## src/rtl/mc_ctrl_fsm_if.sv

```systemverilog
// Controller-side bundle of the multi-cycle CPU: instruction fields and
// handshakes coming in, datapath/register-file controls going out.
interface mc_ctrl_fsm_if #(
    parameter int CNT_W = 32
);
    logic [5:0]       opcode;
    logic [5:0]       funct;
    logic             zero;
    logic             mem_ready;
    logic             pc_en;
    logic             ir_wr;
    logic             i_or_d;
    logic             mem_rd;
    logic             mem_wr;
    logic             reg_wr;
    logic             reg_dst;
    logic             mem_to_reg;
    logic             alu_src_a;
    logic [1:0]       alu_src_b;
    logic [2:0]       alu_ctrl;
    logic [1:0]       pc_src;
    logic             illegal;
    logic [3:0]       state;
    logic [CNT_W-1:0] instr_cnt;

    // Controller (initiator) view
    modport master (
        input  opcode, funct, zero, mem_ready,
        output pc_en, ir_wr, i_or_d, mem_rd, mem_wr, reg_wr, reg_dst,
               mem_to_reg, alu_src_a, alu_src_b, alu_ctrl, pc_src,
               illegal, state, instr_cnt
    );

    // Datapath / register file view
    modport slave (
        output opcode, funct, zero, mem_ready,
        input  pc_en, ir_wr, i_or_d, mem_rd, mem_wr, reg_wr, reg_dst,
               mem_to_reg, alu_src_a, alu_src_b, alu_ctrl, pc_src,
               illegal, state, instr_cnt
    );
endinterface

```

## src/rtl/mc_ctrl_fsm.sv

```systemverilog
// Multi-cycle CPU main controller. Moore-decoded control outputs from the
// state register (pc_en/ir_wr additionally gated by mem_ready/zero) and a
// retired-instruction counter.
module mc_ctrl_fsm #(
    parameter int CNT_W = 32
) (
    input  logic                 clk,
    input  logic                 rst,
    mc_ctrl_fsm_if.master        ctrl_if
);

    typedef enum logic [3:0] {
        ST_INIT    = 4'd0,
        ST_FETCH   = 4'd1,
        ST_DECODE  = 4'd2,
        ST_MEMADR  = 4'd3,
        ST_MEMRD   = 4'd4,
        ST_MEMWB   = 4'd5,
        ST_MEMWR   = 4'd6,
        ST_EXEC    = 4'd7,
        ST_RWB     = 4'd8,
        ST_BRANCH  = 4'd9,
        ST_JUMP    = 4'd10,
        ST_ADDIEX  = 4'd11,
        ST_ADDIWB  = 4'd12,
        ST_ILLEGAL = 4'd13
    } state_t;

    localparam logic [5:0] OP_RTYPE = 6'b000000;
    localparam logic [5:0] OP_LW    = 6'b100011;
    localparam logic [5:0] OP_SW    = 6'b101011;
    localparam logic [5:0] OP_BEQ   = 6'b000100;
    localparam logic [5:0] OP_J     = 6'b000010;
    localparam logic [5:0] OP_ADDI  = 6'b001000;

    localparam logic [5:0] FN_ADD = 6'b100000;
    localparam logic [5:0] FN_SUB = 6'b100010;
    localparam logic [5:0] FN_AND = 6'b100100;
    localparam logic [5:0] FN_OR  = 6'b100101;
    localparam logic [5:0] FN_SLT = 6'b101010;

    localparam logic [2:0] ALU_ADD = 3'b010;
    localparam logic [2:0] ALU_SUB = 3'b110;
    localparam logic [2:0] ALU_AND = 3'b000;
    localparam logic [2:0] ALU_OR  = 3'b001;
    localparam logic [2:0] ALU_SLT = 3'b111;

    // True when funct names one of the supported R-type operations
    function automatic logic funct_legal(input logic [5:0] fn);
        logic ok;
        case (fn)
            FN_ADD, FN_SUB, FN_AND, FN_OR, FN_SLT: ok = 1'b1;
            default:                               ok = 1'b0;
        endcase
        return ok;
    endfunction

    // ALU operation for an R-type funct field
    function automatic logic [2:0] funct_to_alu(input logic [5:0] fn);
        logic [2:0] op;
        case (fn)
            FN_ADD:  op = ALU_ADD;
            FN_SUB:  op = ALU_SUB;
            FN_AND:  op = ALU_AND;
            FN_OR:   op = ALU_OR;
            FN_SLT:  op = ALU_SLT;
            default: op = ALU_ADD;
        endcase
        return op;
    endfunction

    state_t           state_q, state_d;
    logic [CNT_W-1:0] cnt_q, cnt_d;

    logic             pc_en_s, ir_wr_s, i_or_d_s, mem_rd_s, mem_wr_s;
    logic             reg_wr_s, reg_dst_s, mem_to_reg_s, alu_src_a_s;
    logic [1:0]       alu_src_b_s, pc_src_s;
    logic [2:0]       alu_ctrl_s;
    logic             illegal_s;
    logic             retire_s;

    // State and retired-instruction counter registers; reset overrides all
    always_ff @(posedge clk) begin
        if (rst) begin
            state_q <= ST_INIT;
            cnt_q   <= {CNT_W{1'b0}};
        end else begin
            state_q <= state_d;
            cnt_q   <= cnt_d;
        end
    end

    // Next-state, Moore output decode and retirement detection
    always_comb begin
        state_d      = state_q;
        pc_en_s      = 1'b0;
        ir_wr_s      = 1'b0;
        i_or_d_s     = 1'b0;
        mem_rd_s     = 1'b0;
        mem_wr_s     = 1'b0;
        reg_wr_s     = 1'b0;
        reg_dst_s    = 1'b0;
        mem_to_reg_s = 1'b0;
        alu_src_a_s  = 1'b0;
        alu_src_b_s  = 2'b00;
        alu_ctrl_s   = ALU_ADD;
        pc_src_s     = 2'b00;
        illegal_s    = 1'b0;
        retire_s     = 1'b0;

        case (state_q)
            ST_INIT: begin
                state_d = ST_FETCH;
            end
            ST_FETCH: begin
                mem_rd_s    = 1'b1;
                alu_src_b_s = 2'b01;
                ir_wr_s     = ctrl_if.mem_ready;
                pc_en_s     = ctrl_if.mem_ready;
                if (ctrl_if.mem_ready) begin
                    state_d = ST_DECODE;
                end else begin
                    state_d = ST_FETCH;
                end
            end
            ST_DECODE: begin
                alu_src_b_s = 2'b11;
                case (ctrl_if.opcode)
                    OP_RTYPE: begin
                        if (funct_legal(ctrl_if.funct)) begin
                            state_d = ST_EXEC;
                        end else begin
                            state_d = ST_ILLEGAL;
                        end
                    end
                    OP_LW, OP_SW: state_d = ST_MEMADR;
                    OP_BEQ:       state_d = ST_BRANCH;
                    OP_J:         state_d = ST_JUMP;
                    OP_ADDI:      state_d = ST_ADDIEX;
                    default:      state_d = ST_ILLEGAL;
                endcase
            end
            ST_MEMADR: begin
                alu_src_a_s = 1'b1;
                alu_src_b_s = 2'b10;
                if (ctrl_if.opcode == OP_LW) begin
                    state_d = ST_MEMRD;
                end else begin
                    state_d = ST_MEMWR;
                end
            end
            ST_MEMRD: begin
                mem_rd_s = 1'b1;
                i_or_d_s = 1'b1;
                if (ctrl_if.mem_ready) begin
                    state_d = ST_MEMWB;
                end else begin
                    state_d = ST_MEMRD;
                end
            end
            ST_MEMWB: begin
                reg_wr_s     = 1'b1;
                reg_dst_s    = 1'b1;
                mem_to_reg_s = 1'b1;
                state_d      = ST_FETCH;
                retire_s     = 1'b1;
            end
            ST_MEMWR: begin
                mem_wr_s = 1'b1;
                i_or_d_s = 1'b1;
                if (ctrl_if.mem_ready) begin
                    state_d  = ST_FETCH;
                    retire_s = 1'b1;
                end else begin
                    state_d  = ST_MEMWR;
                end
            end
            ST_EXEC: begin
                alu_src_a_s = 1'b1;
                alu_ctrl_s  = funct_to_alu(ctrl_if.funct);
                state_d     = ST_RWB;
            end
            ST_RWB: begin
                reg_wr_s = 1'b1;
                state_d  = ST_FETCH;
                retire_s = 1'b1;
            end
            ST_BRANCH: begin
                alu_src_a_s = 1'b1;
                alu_ctrl_s  = ALU_SUB;
                pc_src_s    = 2'b01;
                pc_en_s     = ctrl_if.zero;
                state_d     = ST_FETCH;
                retire_s    = 1'b1;
            end
            ST_JUMP: begin
                pc_src_s = 2'b10;
                pc_en_s  = 1'b1;
                state_d  = ST_FETCH;
                retire_s = 1'b1;
            end
            ST_ADDIEX: begin
                alu_src_a_s = 1'b1;
                alu_src_b_s = 2'b10;
                state_d     = ST_ADDIWB;
            end
            ST_ADDIWB: begin
                reg_wr_s  = 1'b1;
                reg_dst_s = 1'b1;
                state_d   = ST_FETCH;
                retire_s  = 1'b1;
            end
            ST_ILLEGAL: begin
                illegal_s = 1'b1;
                state_d   = ST_ILLEGAL;
            end
            default: begin
                state_d = ST_INIT;
            end
        endcase
    end

    // Counter next value; wraps naturally at 2^CNT_W
    always_comb begin
        if (retire_s) begin
            cnt_d = cnt_q + {{(CNT_W-1){1'b0}}, 1'b1};
        end else begin
            cnt_d = cnt_q;
        end
    end

    assign ctrl_if.pc_en      = pc_en_s;
    assign ctrl_if.ir_wr      = ir_wr_s;
    assign ctrl_if.i_or_d     = i_or_d_s;
    assign ctrl_if.mem_rd     = mem_rd_s;
    assign ctrl_if.mem_wr     = mem_wr_s;
    assign ctrl_if.reg_wr     = reg_wr_s;
    assign ctrl_if.reg_dst    = reg_dst_s;
    assign ctrl_if.mem_to_reg = mem_to_reg_s;
    assign ctrl_if.alu_src_a  = alu_src_a_s;
    assign ctrl_if.alu_src_b  = alu_src_b_s;
    assign ctrl_if.alu_ctrl   = alu_ctrl_s;
    assign ctrl_if.pc_src     = pc_src_s;
    assign ctrl_if.illegal    = illegal_s;
    assign ctrl_if.state      = state_q;
    assign ctrl_if.instr_cnt  = cnt_q;

endmodule
```

## src/flat_wrapper.sv

```systemverilog
// flat-port wrapper written by rule: the top's interface ports become plain ports
module mc_ctrl_fsm_flat 
#(
    parameter int CNT_W = 32
)
  (clk, rst, ctrl_if_opcode, ctrl_if_funct, ctrl_if_zero, ctrl_if_mem_ready, ctrl_if_pc_en, ctrl_if_ir_wr, ctrl_if_i_or_d, ctrl_if_mem_rd, ctrl_if_mem_wr, ctrl_if_reg_wr, ctrl_if_reg_dst, ctrl_if_mem_to_reg, ctrl_if_alu_src_a, ctrl_if_alu_src_b, ctrl_if_alu_ctrl, ctrl_if_pc_src, ctrl_if_illegal, ctrl_if_state, ctrl_if_instr_cnt);
  mc_ctrl_fsm_if #(.CNT_W(CNT_W)) ctrl_if_i ();
  input  logic clk;
  input  logic rst;
  input wire logic [$bits(ctrl_if_i.opcode)-1:0] ctrl_if_opcode;
  input wire logic [$bits(ctrl_if_i.funct)-1:0] ctrl_if_funct;
  input wire logic [$bits(ctrl_if_i.zero)-1:0] ctrl_if_zero;
  input wire logic [$bits(ctrl_if_i.mem_ready)-1:0] ctrl_if_mem_ready;
  output wire logic [$bits(ctrl_if_i.pc_en)-1:0] ctrl_if_pc_en;
  output wire logic [$bits(ctrl_if_i.ir_wr)-1:0] ctrl_if_ir_wr;
  output wire logic [$bits(ctrl_if_i.i_or_d)-1:0] ctrl_if_i_or_d;
  output wire logic [$bits(ctrl_if_i.mem_rd)-1:0] ctrl_if_mem_rd;
  output wire logic [$bits(ctrl_if_i.mem_wr)-1:0] ctrl_if_mem_wr;
  output wire logic [$bits(ctrl_if_i.reg_wr)-1:0] ctrl_if_reg_wr;
  output wire logic [$bits(ctrl_if_i.reg_dst)-1:0] ctrl_if_reg_dst;
  output wire logic [$bits(ctrl_if_i.mem_to_reg)-1:0] ctrl_if_mem_to_reg;
  output wire logic [$bits(ctrl_if_i.alu_src_a)-1:0] ctrl_if_alu_src_a;
  output wire logic [$bits(ctrl_if_i.alu_src_b)-1:0] ctrl_if_alu_src_b;
  output wire logic [$bits(ctrl_if_i.alu_ctrl)-1:0] ctrl_if_alu_ctrl;
  output wire logic [$bits(ctrl_if_i.pc_src)-1:0] ctrl_if_pc_src;
  output wire logic [$bits(ctrl_if_i.illegal)-1:0] ctrl_if_illegal;
  output wire logic [$bits(ctrl_if_i.state)-1:0] ctrl_if_state;
  output wire logic [$bits(ctrl_if_i.instr_cnt)-1:0] ctrl_if_instr_cnt;
  assign ctrl_if_i.opcode = ctrl_if_opcode;
  assign ctrl_if_i.funct = ctrl_if_funct;
  assign ctrl_if_i.zero = ctrl_if_zero;
  assign ctrl_if_i.mem_ready = ctrl_if_mem_ready;
  assign ctrl_if_pc_en = ctrl_if_i.pc_en;
  assign ctrl_if_ir_wr = ctrl_if_i.ir_wr;
  assign ctrl_if_i_or_d = ctrl_if_i.i_or_d;
  assign ctrl_if_mem_rd = ctrl_if_i.mem_rd;
  assign ctrl_if_mem_wr = ctrl_if_i.mem_wr;
  assign ctrl_if_reg_wr = ctrl_if_i.reg_wr;
  assign ctrl_if_reg_dst = ctrl_if_i.reg_dst;
  assign ctrl_if_mem_to_reg = ctrl_if_i.mem_to_reg;
  assign ctrl_if_alu_src_a = ctrl_if_i.alu_src_a;
  assign ctrl_if_alu_src_b = ctrl_if_i.alu_src_b;
  assign ctrl_if_alu_ctrl = ctrl_if_i.alu_ctrl;
  assign ctrl_if_pc_src = ctrl_if_i.pc_src;
  assign ctrl_if_illegal = ctrl_if_i.illegal;
  assign ctrl_if_state = ctrl_if_i.state;
  assign ctrl_if_instr_cnt = ctrl_if_i.instr_cnt;
  mc_ctrl_fsm #(.CNT_W(CNT_W)) u_core (.clk(clk), .rst(rst), .ctrl_if(ctrl_if_i));
endmodule
```

## config.mk

```make
export PLATFORM = ihp-sg13g2
export DESIGN_NAME = mc_ctrl_fsm_flat
export DESIGN_NICKNAME = d
export VERILOG_FILES = /design/src/rtl/mc_ctrl_fsm_if.sv /design/src/rtl/mc_ctrl_fsm.sv /design/src/flat_wrapper.sv
export SDC_FILE = /design/constraint.sdc
export NUM_CORES = 1
export LEC_CHECK = 0
export BUFFER_PORTS_ARGS = -buffer_cell sg13g2_buf_2
export CAP_MARGIN = 40
export CORE_ASPECT_RATIO = 1.75
export CORE_UTILIZATION = 55
export CTS_BUF_LIST = sg13g2_buf_8
export DETAILED_ROUTE_END_ITERATION = 8
export HOLD_SLACK_MARGIN = 0.12
export PLACE_DENSITY = 0.82
export SETUP_SLACK_MARGIN = 0.02
export SKIP_CTS_REPAIR_TIMING = 1
export SYNTH_ARGS = -nofsm -noshare
export SYNTH_HDL_FRONTEND = slang
export SYNTH_SLANG_ARGS = --single-unit
export TNS_END_PERCENT = 50
```

## constraint.sdc

```tcl
create_clock -name clk -period 1.84 [get_ports clk]
set_input_delay 0.368 -clock clk [delete_from_list [all_inputs] [get_ports clk]]
set_output_delay 0.368 -clock clk [all_outputs]
set_load 0.01 [all_outputs]
```

==> results of run 1 <==
## worst reg2reg max path, delay by kind of cell (launching register included)
family | cells | stage delay [ps]
AOI/OAI and AO/OA | 2 | 380
buffers and inverters | 2 | 320
and+or+nand+nor | 2 | 260
DFF | 1 | 250
muxes | 1 | 190
## sequential cells by signal, summed over array words and instances (netlist names)
name and flops:
u_core.ctrl_if.state 4, u_core.ctrl_if.instr_cnt 32
## cells by family (layout without fill, tap and decap cells)
group,count (synthesis),count (layout),share of synthesized area (%)
compound gates,56,56,12.8
xor+xnor,5,5,1.66
buf+inv,41,124,7.16
flops,36,36,40.4
mux,15,15,6.24
other cells,1,36,0.166
simple gates,147,147,31.6
## synth_stat cells
master / instances
tiehi: 1
nand2b_2: 1
mux2_1: 15
a221oi_1: 1
dfrbpq_1: 36
and3_1: 3
o21ai_1: 17
and4_1: 3
inv_1: 21
a21oi_1: 23
or2_1: 6
nor3_1: 15
nand3_1: 7
a21o_1: 9
xnor2_1: 5
nor2b_1: 16
nand2b_1: 8
nor2_1: 35
nand2_1: 20
a22oi_1: 6
nand4_1: 10
nor4_1: 2
nand3b_1: 6
buf_2: 1
buf_4: 7
nor4_2: 3
and2_1: 4
or3_1: 8
buf_1: 12
## power by group
| part | switching [W] | internal (W) | total, W |
|---|---|---|---|
| combinational | 0.0000864 | 0.0000605 | 0.000147 |
| sequential | 0.00000669 | 0.00107 | 0.00108 |
| clock | 0.000205 | 0.000365 | 0.000570 |
## routing by layer
metal   vias up  GRT usage (%)
Metal5        -              0
Metal2     1066           23.4
Metal3       51           10.7
Metal4        0              0
Metal1     1262              -
## layout make-up
class                           instances  area share [%]
Clock buffer                            9            3.91
Clock inverter                          4           0.401
Inverter                               21            2.10
Multi-Input combinational cell        223            42.0
Sequential cell                        36            32.5
Tie cell                               36            4.81
Timing Repair Buffer                   90            14.3
## stage by stage
step                setup slack (ps)  area (um^2)  hold slack [ps]  std cells
global placement                 332         5200              311        406
detailed placement               304         5200              323        406
finish                           280         5430              328        419
global route                     180         5430              354        419
floorplan                        498         4620              325        336
CTS                              264         5430              331        419
## worst min-delay path by stage
stage	from	endpoint	slack (ps)	depth (start not counted)
2_1_floorplan	u_core.ctrl_if.instr_cnt[9]	u_core.ctrl_if.instr_cnt[9]	320	2
4_1_cts	u_core.ctrl_if.instr_cnt[4]	u_core.ctrl_if.instr_cnt[4]	330	2
3_5_place_dp	u_core.ctrl_if.instr_cnt[4]	u_core.ctrl_if.instr_cnt[4]	320	2
5_1_grt	u_core.ctrl_if.instr_cnt[5]	u_core.ctrl_if.instr_cnt[5]	350	2
6_report	u_core.ctrl_if.instr_cnt[4]	u_core.ctrl_if.instr_cnt[4]	330	2
3_3_place_gp	u_core.ctrl_if.instr_cnt[11]	u_core.ctrl_if.instr_cnt[11]	310	2
==> impl_metrics.toml, run 1 <==
[outcome]
outcome = "finished, final reports clean"

[setup_path]
ff2ff_path_depth = 7
path_cells = "buf_1 -> buf_1 -> nor2b_1 -> nand4_1 -> nor2b_1 -> or2_1 -> buf_2"
crit_start = "u_core.ctrl_if.state[3]"
worst_path_max_delay_cell = "dfrbpq_1"
start_kind = "flop"
path_buf_inv = 3
worstPathMaxFanout = 7
crit_arrival_ps = 1190
crit_end = "ctrl_if_alu_ctrl[2]"
slowest_delay_ps = 220
cp-end-kind = "output pin"
r2r_setup_slack_ps = 330
cp_top_family = "simple AND/OR/NAND/NOR gates"
required_ps = 1470
worstReg2RegEnd = "u_core.ctrl_if.instr_cnt[26]"
worstSetupPathDepth = 7
worstSetupPathType = "reg -> out"
rr_startpoint = "u_core.ctrl_if.state[0]"

[clock_network]
cts.clk_slew.worst_paths_ps = 30
cts_tree = "done"
cts_root_buffer = "buf_8"
cts_buffers = 9
insertion_delay_ps = 170
ctsHtreeMaxLevel = 3
cts_buffer_depth = 2
clock_sinks = 36

[layout]
layout_common_cells = "buf_2, dfrbpq_1, tiehi"
final_common_cell = "buf_2"
nets = 433
drive_gt1_share_pct = 19.6
fin_util_pct = 71.8
num_antenna_cells = 0
synthToLayoutAreaGrowth_pct = 24.5
multi_input_area_um2 = 2280
fillers = 401
layout.area.seq_um2 = 1760

[timing]
final-setup-viol-count = 0
rsz0062_at_grt = "false"
tightestPinTransition_ps = 335
maxSlewHeadroom_pct = 86.6
final-hold-violation-count = 0
period_minus_slack_ps = 1560
setup-tns-final_ps = 0
drv_fanout = 0
finalClockSkew_ps = 2.02
timing.fmax_mhz = 641
period_share_pct = 84.8
slew_viol_final = 0

[yosys]
synth_top_area_cell = "dfrbpq_1"
post_synth.cell_area_avg_um2 = 14.5
yosys-top-cells-area = "dfrbpq_1, mux2_1, nor2_1"
yosysWarnings = 1
ys_ff_latch = 36
netlist_instances = 301
syn_area_um2 = 4360
ys_types = 29
yosysSeqAreaShare_pct = 40.4
netlist.area_leader.share_pct = 40.4

[routing]
remaining_drc_errors = 0
antenna_left = 0
wl_metal4_um = 285
drt-total-wl_um = 8620
wl_metal2_um = 5070
drt_iter0_markers = 118
vias_per_cell = 5.68
wl_per_cell_um = 20.6
maxUsedRoutingLayer = "Metal4"
dr_wl_metal3_um = 3270
drtPass1Iterations = 4
vias = 2379

[global_routing]
grt_pass1_vias = 2329
antenna_found_initial = 0
grt_overflow_total = 0
grt_start_max_net_pins = 9
grtUsageTotal_pct = 8.09
grt_pass1_wl_um = 14200

[hold_path]
min_path_type = "reg -> reg"

[pwr]
ir_drop_v = 0.00432
leakage_nw = 155
power.total_w = 0.00179
cellPowerDensity_nw_per_um2 = 330

[die]
num_rows = 30
coreArea_um2 = 7570
initial_core_util_pct = 57.6
die_w_um = 102
pin_count = 69
fp.dieArea_um2 = 15600
tapCellCount = 0
die_h_um = 153

[flow_run]
cap_viol_max_count = 0

[place]
io_buffers = 68
hpwl_um = 7060
routabilityCongestion = 0.549
No activity file was read; power rests on OpenSTA's default activity.
==> inputs of run 2 (changes only) <==
--- a/config.mk
+++ b/config.mk
@@ -5,14 +5,15 @@
 export SDC_FILE = /design/constraint.sdc
 export NUM_CORES = 1
 export LEC_CHECK = 0
+export ABC_AREA = 1
 export BUFFER_PORTS_ARGS = -buffer_cell sg13g2_buf_2
 export CAP_MARGIN = 40
 export CORE_ASPECT_RATIO = 1.75
-export CORE_UTILIZATION = 55
+export CORE_UTILIZATION = 49
 export CTS_BUF_LIST = sg13g2_buf_8
 export DETAILED_ROUTE_END_ITERATION = 8
 export HOLD_SLACK_MARGIN = 0.12
-export PLACE_DENSITY = 0.82
+export PLACE_DENSITY = 0.79
 export SETUP_SLACK_MARGIN = 0.02
 export SKIP_CTS_REPAIR_TIMING = 1
 export SYNTH_ARGS = -nofsm -noshare
==> constraint.sdc (replaced) <==
create_clock -name clk -period 1.32 [get_ports clk]
set_input_delay 0.264 -clock clk [delete_from_list [all_inputs] [get_ports clk]]
set_output_delay 0.264 -clock clk [all_outputs]
set_load 0.01 [all_outputs]
==> impl_metrics.toml, run 2 <==
[yosys]
synth_flop_cell = "dfrbpq_1"
post_synth.cell_area_avg_um2 = 13.3
netlist_instances = 282
synthTopCellsByCount = "nor2_1, inv_1, dfrbpq_1, nor3_1, nand2_1"
yosysMostFrequentCell = "nor2_1"
yosysWarnings = 1
yosys-top-cells-area = "dfrbpq_1, nor2_1, nor3_1"
synth_top_area_cell = "dfrbpq_1"
syn_area_um2 = 3760
yosysSeqAreaShare_pct = 47.0
netlist.area_leader.share_pct = 47.0
ys_ff_latch = 36
ys_types = 24

[global_routing]
antenna_found_initial = 0
grt_pass1_wl_um = 14100
grtUsageTotal_pct = 8.41
busiest_layer = "Metal2"
grt_overflow_total = 0
grt_util_metal3_pct = 9.55
grt_start_max_net_pins = 9
grt_pass1_vias = 2231
use_metal4_pct = 0.201
use_metal2_pct = 26.9

[timing]
slew_viol_final = 0
tightestPinTransition_ps = 238
maxSlewHeadroom_pct = 90.5
period_minus_slack_ps = 1740
fin_hold_ws_ps = 291
period_share_pct = 132
final-hold-violation-count = 0
setup-tns-final_ps = -5970
setup_ws_ps = -423
rsz0062_at_grt = "true"
finalClockSkew_ps = 4.20
final-setup-viol-count = 23
drv_fanout = 0
timing.fmax_mhz = 574

[die]
fp.dieArea_um2 = 15300
num_rows = 30
pin_count = 69
coreArea_um2 = 7460
initial_core_util_pct = 50.4
tapCellCount = 0
die_h_um = 151
die_w_um = 101

[setup_path]
worstSetupPathType = "reg -> reg"
cp_top_family = "simple AND/OR/NAND/NOR gates"
cp-end-kind = "flop"
rr_startpoint = "u_core.ctrl_if.state[2]"
ff2ff_path_depth = 15
crit_arrival_ps = 1790
slowest_delay_ps = 190
start_kind = "flop"
path_cells = "inv_1 -> nand2_2 -> nor2_2 -> nor2_2 -> nand3_1 -> nand4_1 -> nor3_2 -> nand4_1 -> nor3_2 -> nand4_1 -> buf_4 -> nor3_2 -> nand2_2 -> nand2b_2 -> nor2b_2"
worstPathMaxFanout = 4
required_ps = 1370
worst_path_max_delay_cell = "dfrbpq_2"
worstReg2RegEnd = "u_core.ctrl_if.instr_cnt[31]"
path_buf_inv = 2
r2r_setup_slack_ps = -420

[routing]
remaining_drc_errors = 0
drtPass1Iterations = 4
vias_per_cell = 5.01
vias = 2338
drt_iter0_markers = 143
wl_per_cell_um = 19.2
antenna_left = 0
drt-total-wl_um = 8970

[clock_network]
cts_buffers = 9
clock_sinks = 36
cts_root_buffer = "buf_8"
cts.clk_slew.worst_paths_ps = 30
insertion_delay_ps = 170
cts_buffer_depth = 2
ctsHtreeMaxLevel = 3
cts_tree = "done"

[place]
placed_area_um2 = 5060
hpwl_um = 7270
routabilityCongestion = 0.530
dp_cells = 442
io_buffers = 68

[layout]
num_antenna_cells = 0
largest_reg_flops = 32
fin_cells = 467
fin_area_um2 = 5480
fillers = 389
drive_gt1_share_pct = 28.1
fin_util_pct = 73.5
layout_common_cells = "buf_2, buf_1, inv_1"
final_common_cell = "buf_2"
synthToLayoutAreaGrowth_pct = 45.9
nets = 478

[hold_path]
holdPathEnd = "u_core.ctrl_if.instr_cnt[18]"
min_path_cells = 2
min_path_type = "in -> reg"
hp-start = "rst"

[flow_run]
cap_viol_max_count = 0

[outcome]
outcome = "complete, but fails checks"
violations = "negative setup slack"

[pwr]
cellPowerDensity_nw_per_um2 = 496
leakage_nw = 151
ir_drop_v = 0.00679
run 2: metrics by stage:
stage | setup WS [ps] | power [W]
after global placement | -277 | 0.00188
after detailed placement | -380 | 0.00188
final | -423 | 0.00272
after CTS | -398 | 0.00272
after global routing | -580 | 0.00282
after floorplan | -512 | 0.00172
run 2: logic make-up after synthesis:
family,synth area share (%)
DFF,47.0
AOI/OAI and AO/OA,5.60
and+or+nand+nor,38.2
xor gates and xnor gates,0.386
other,0.193
buffers and inverters,8.65
run 2: where the power goes:
group	switching, W	internal (W)
Sequential	0.0000215	0.00152
Combinational	0.000204	0.000143
Clock	0.000317	0.000516
Total	0.000543	0.00218
run 2: area by class of cell:
| cell class | instances | area [um^2] | share of cell area (%) |
|---|---|---|---|
| inverter | 51 | 296 | 5.40 |
| multi-input combinational | 190 | 1740 | 31.7 |
| tie | 36 | 261 | 4.77 |
| sequential | 36 | 1770 | 32.4 |
| timing repair buffer | 138 | 1160 | 21.2 |
| clock inverter | 7 | 38.1 | 0.695 |
| clock buffer | 9 | 212 | 3.87 |
run 2: layer usage:
metal / up-vias / routed length (um)
Metal1: 1258 / -
Metal2: 1023 / 5650
Metal3: 57 / 2990
Metal4: 0 / 330
Metal5: - / 0
run 2: worst max-delay path by stage:
stage | slack (ps) | startpoint | to | cells past startpoint
final | -420 | u_core.ctrl_if.state[2] | u_core.ctrl_if.instr_cnt[31] | 15
after detailed placement | -380 | u_core.ctrl_if.instr_cnt[7] | u_core.ctrl_if.instr_cnt[31] | 14
after global placement | -280 | u_core.ctrl_if.instr_cnt[7] | u_core.ctrl_if.instr_cnt[31] | 14
after CTS | -400 | u_core.ctrl_if.instr_cnt[7] | u_core.ctrl_if.instr_cnt[31] | 14
after global routing | -580 | u_core.ctrl_if.state[2] | u_core.ctrl_if.instr_cnt[31] | 15
after floorplan | -510 | u_core.ctrl_if.state[3] | u_core.ctrl_if.instr_cnt[31] | 15
==> inputs of run 3 (changes only) <==
--- a/config.mk
+++ b/config.mk
@@ -10,7 +10,7 @@
 export CAP_MARGIN = 40
 export CORE_ASPECT_RATIO = 1.75
 export CORE_UTILIZATION = 49
-export CTS_BUF_LIST = sg13g2_buf_8
+export CTS_BUF_LIST = sg13g2_buf_4 sg13g2_buf_8
 export DETAILED_ROUTE_END_ITERATION = 8
 export HOLD_SLACK_MARGIN = 0.12
 export PLACE_DENSITY = 0.79
==> impl_metrics.toml, run 3 (same netlist as run 2, synthesis figures left out) <==
[die]
num_rows = 30
die_h_um = 151
fp.dieArea_um2 = 15300
tapCellCount = 0
initial_core_util_pct = 50.4
die_w_um = 101
pin_count = 69
coreArea_um2 = 7460

[setup_path]
start_kind = "flop"
r2r_setup_slack_ps = -390
slowest_delay_ps = 200
worst_path_max_delay_cell = "dfrbpq_2"
crit_arrival_ps = 1810
cp-end-kind = "flop"
worstPathMaxFanout = 3
path_cells = "inv_1 -> nand2_2 -> nor2_2 -> nor2_2 -> nand3_1 -> nand4_1 -> nor3_2 -> nand4_1 -> nor3_2 -> nand4_1 -> buf_4 -> nor3_2 -> nand2_2 -> nand2b_2 -> nor2b_2"
ff2ff_path_depth = 15
worstReg2RegEnd = "u_core.ctrl_if.instr_cnt[31]"
required_ps = 1420
worstSetupPathType = "reg -> reg"
rr_startpoint = "u_core.ctrl_if.state[2]"

[clock_network]
cts_buffers = 9
cts_buffer_depth = 2
cts_tree = "done"
cts.clk_slew.worst_paths_ps = 40
cts_root_buffer = "buf_4"
clock_sinks = 36
insertion_delay_ps = 220
ctsHtreeMaxLevel = 3

[routing]
vias_per_cell = 4.91
remaining_drc_errors = 0
wl_metal4_um = 405
vias = 2338
maxUsedRoutingLayer = "Metal4"
drt-total-wl_um = 8910
drt_iter0_markers = 121
antenna_left = 0
wl_per_cell_um = 18.7
dr_wl_metal3_um = 3010
wl_metal2_um = 5500
drtPass1Iterations = 4

[hold_path]
min_path_cells = 2
hp-start = "rst"
holdPathEnd = "u_core.ctrl_if.instr_cnt[18]"
min_path_type = "in -> reg"

[place]
io_buffers = 68
placed_area_um2 = 5060
routabilityCongestion = 0.530
hpwl_um = 7270

[layout]
fin_util_pct = 73.9
nets = 487
fillers = 383
synthToLayoutAreaGrowth_pct = 46.7
multi_input_area_um2 = 1760
largest_reg_flops = 32
layout_common_cells = "buf_2, buf_1, inv_1"
final_common_cell = "buf_2"
layout.area.seq_um2 = 1770
fin_area_um2 = 5510
num_antenna_cells = 0
drive_gt1_share_pct = 29.6

[timing]
rsz0062_at_grt = "true"
fin_hold_ws_ps = 228
tightestPinTransition_ps = 223
drv_fanout = 0
period_minus_slack_ps = 1710
setup_ws_ps = -390
maxSlewHeadroom_pct = 91.1
slew_viol_final = 0
setup-tns-final_ps = -5800
final-setup-viol-count = 25
final-hold-violation-count = 0
timing.fmax_mhz = 585
finalClockSkew_ps = 8.69
period_share_pct = 130

[pwr]
cellPowerDensity_nw_per_um2 = 441
ir_drop_v = 0.00595
pwr-share-comb_pct = 14.9
power.switching_w = 0.000496
power.total_w = 0.00243
leakage_nw = 149
swShare_pct = 20.4
p_clk_share_pct = 22.0
internal_power_w = 0.00193
seqPwrFrac_pct = 63.1

[outcome]
outcome = "complete, but fails checks"
violations = "negative setup slack"

[global_routing]
grt_start_max_net_pins = 9
antenna_found_initial = 0
grt_pass1_wl_um = 13900
grt_overflow_total = 0
grt_pass1_vias = 2198
grtUsageTotal_pct = 8.33

[flow_run]
cap_viol_max_count = 0
## run 3: cell types whose count changed in the layout (fill, tap and decap cells not counted), moves of 2 or more
cell / before / now
buf_8: 10 / 2
buf_1: 60 / 64
buf_4: 1 / 10
buf_2: 76 / 80
nor2b_2: 1 / 3
nor2b_1: 6 / 4
## run 3: how the worst max path moves through the flow
stage / start / to / cells after the start
2_1_floorplan: u_core.ctrl_if.state[3] / u_core.ctrl_if.instr_cnt[31] / 15
3_3_place_gp: u_core.ctrl_if.instr_cnt[7] / u_core.ctrl_if.instr_cnt[31] / 14
3_5_place_dp: u_core.ctrl_if.instr_cnt[7] / u_core.ctrl_if.instr_cnt[31] / 14
4_1_cts: u_core.ctrl_if.instr_cnt[7] / u_core.ctrl_if.instr_cnt[31] / 14
5_1_grt: u_core.ctrl_if.state[2] / u_core.ctrl_if.instr_cnt[31] / 15
6_report: u_core.ctrl_if.state[2] / u_core.ctrl_if.instr_cnt[31] / 15
## run 3: worst max-delay path: cells and delay by family, from the launching register on
family / cells / cell delay [ps]
flip-flops: 1 / 200
AND/OR/NAND/NOR: 13 / 1230
buffers and inverters: 2 / 150
## run 3: metal layers
| layer | up-vias | global-route usage, % |
|---|---|---|
| Metal1 | 1276 | - |
| Metal2 | 992 | 26.8 |
| Metal3 | 70 | 9.44 |
| Metal4 | 0 | 0 |
| Metal5 | - | 0 |
## run 3: layout make-up
type                            count  area share [%]
Multi-Input combinational cell    190            31.9
Tie cell                           36            4.74
Inverter                           51            5.37
Clock buffer                        9            2.37
Sequential cell                    36            32.2
Clock inverter                      7           0.692
Timing Repair Buffer              147            22.7
## run 3: metrics by stage
step,instances,setup slack (ps)
finish,476,-390
global route,476,-549
CTS,458,-397
detailed placement,442,-380
global placement,442,-277
floorplan,317,-512
## run 3: power groups by stage
| stage | clock network [W] | logic, W | registers [W] |
|---|---|---|---|
| 3_5_place_dp | 0 | 0.000329 | 0.00155 |
| 3_3_place_gp | 0 | 0.000324 | 0.00155 |
| 6_report | 0.000534 | 0.000361 | 0.00153 |
| 2_1_floorplan | 0 | 0.000162 | 0.00156 |
| 4_1_cts | 0.000548 | 0.000331 | 0.00153 |
| 5_1_grt | 0.000596 | 0.000398 | 0.00153 |
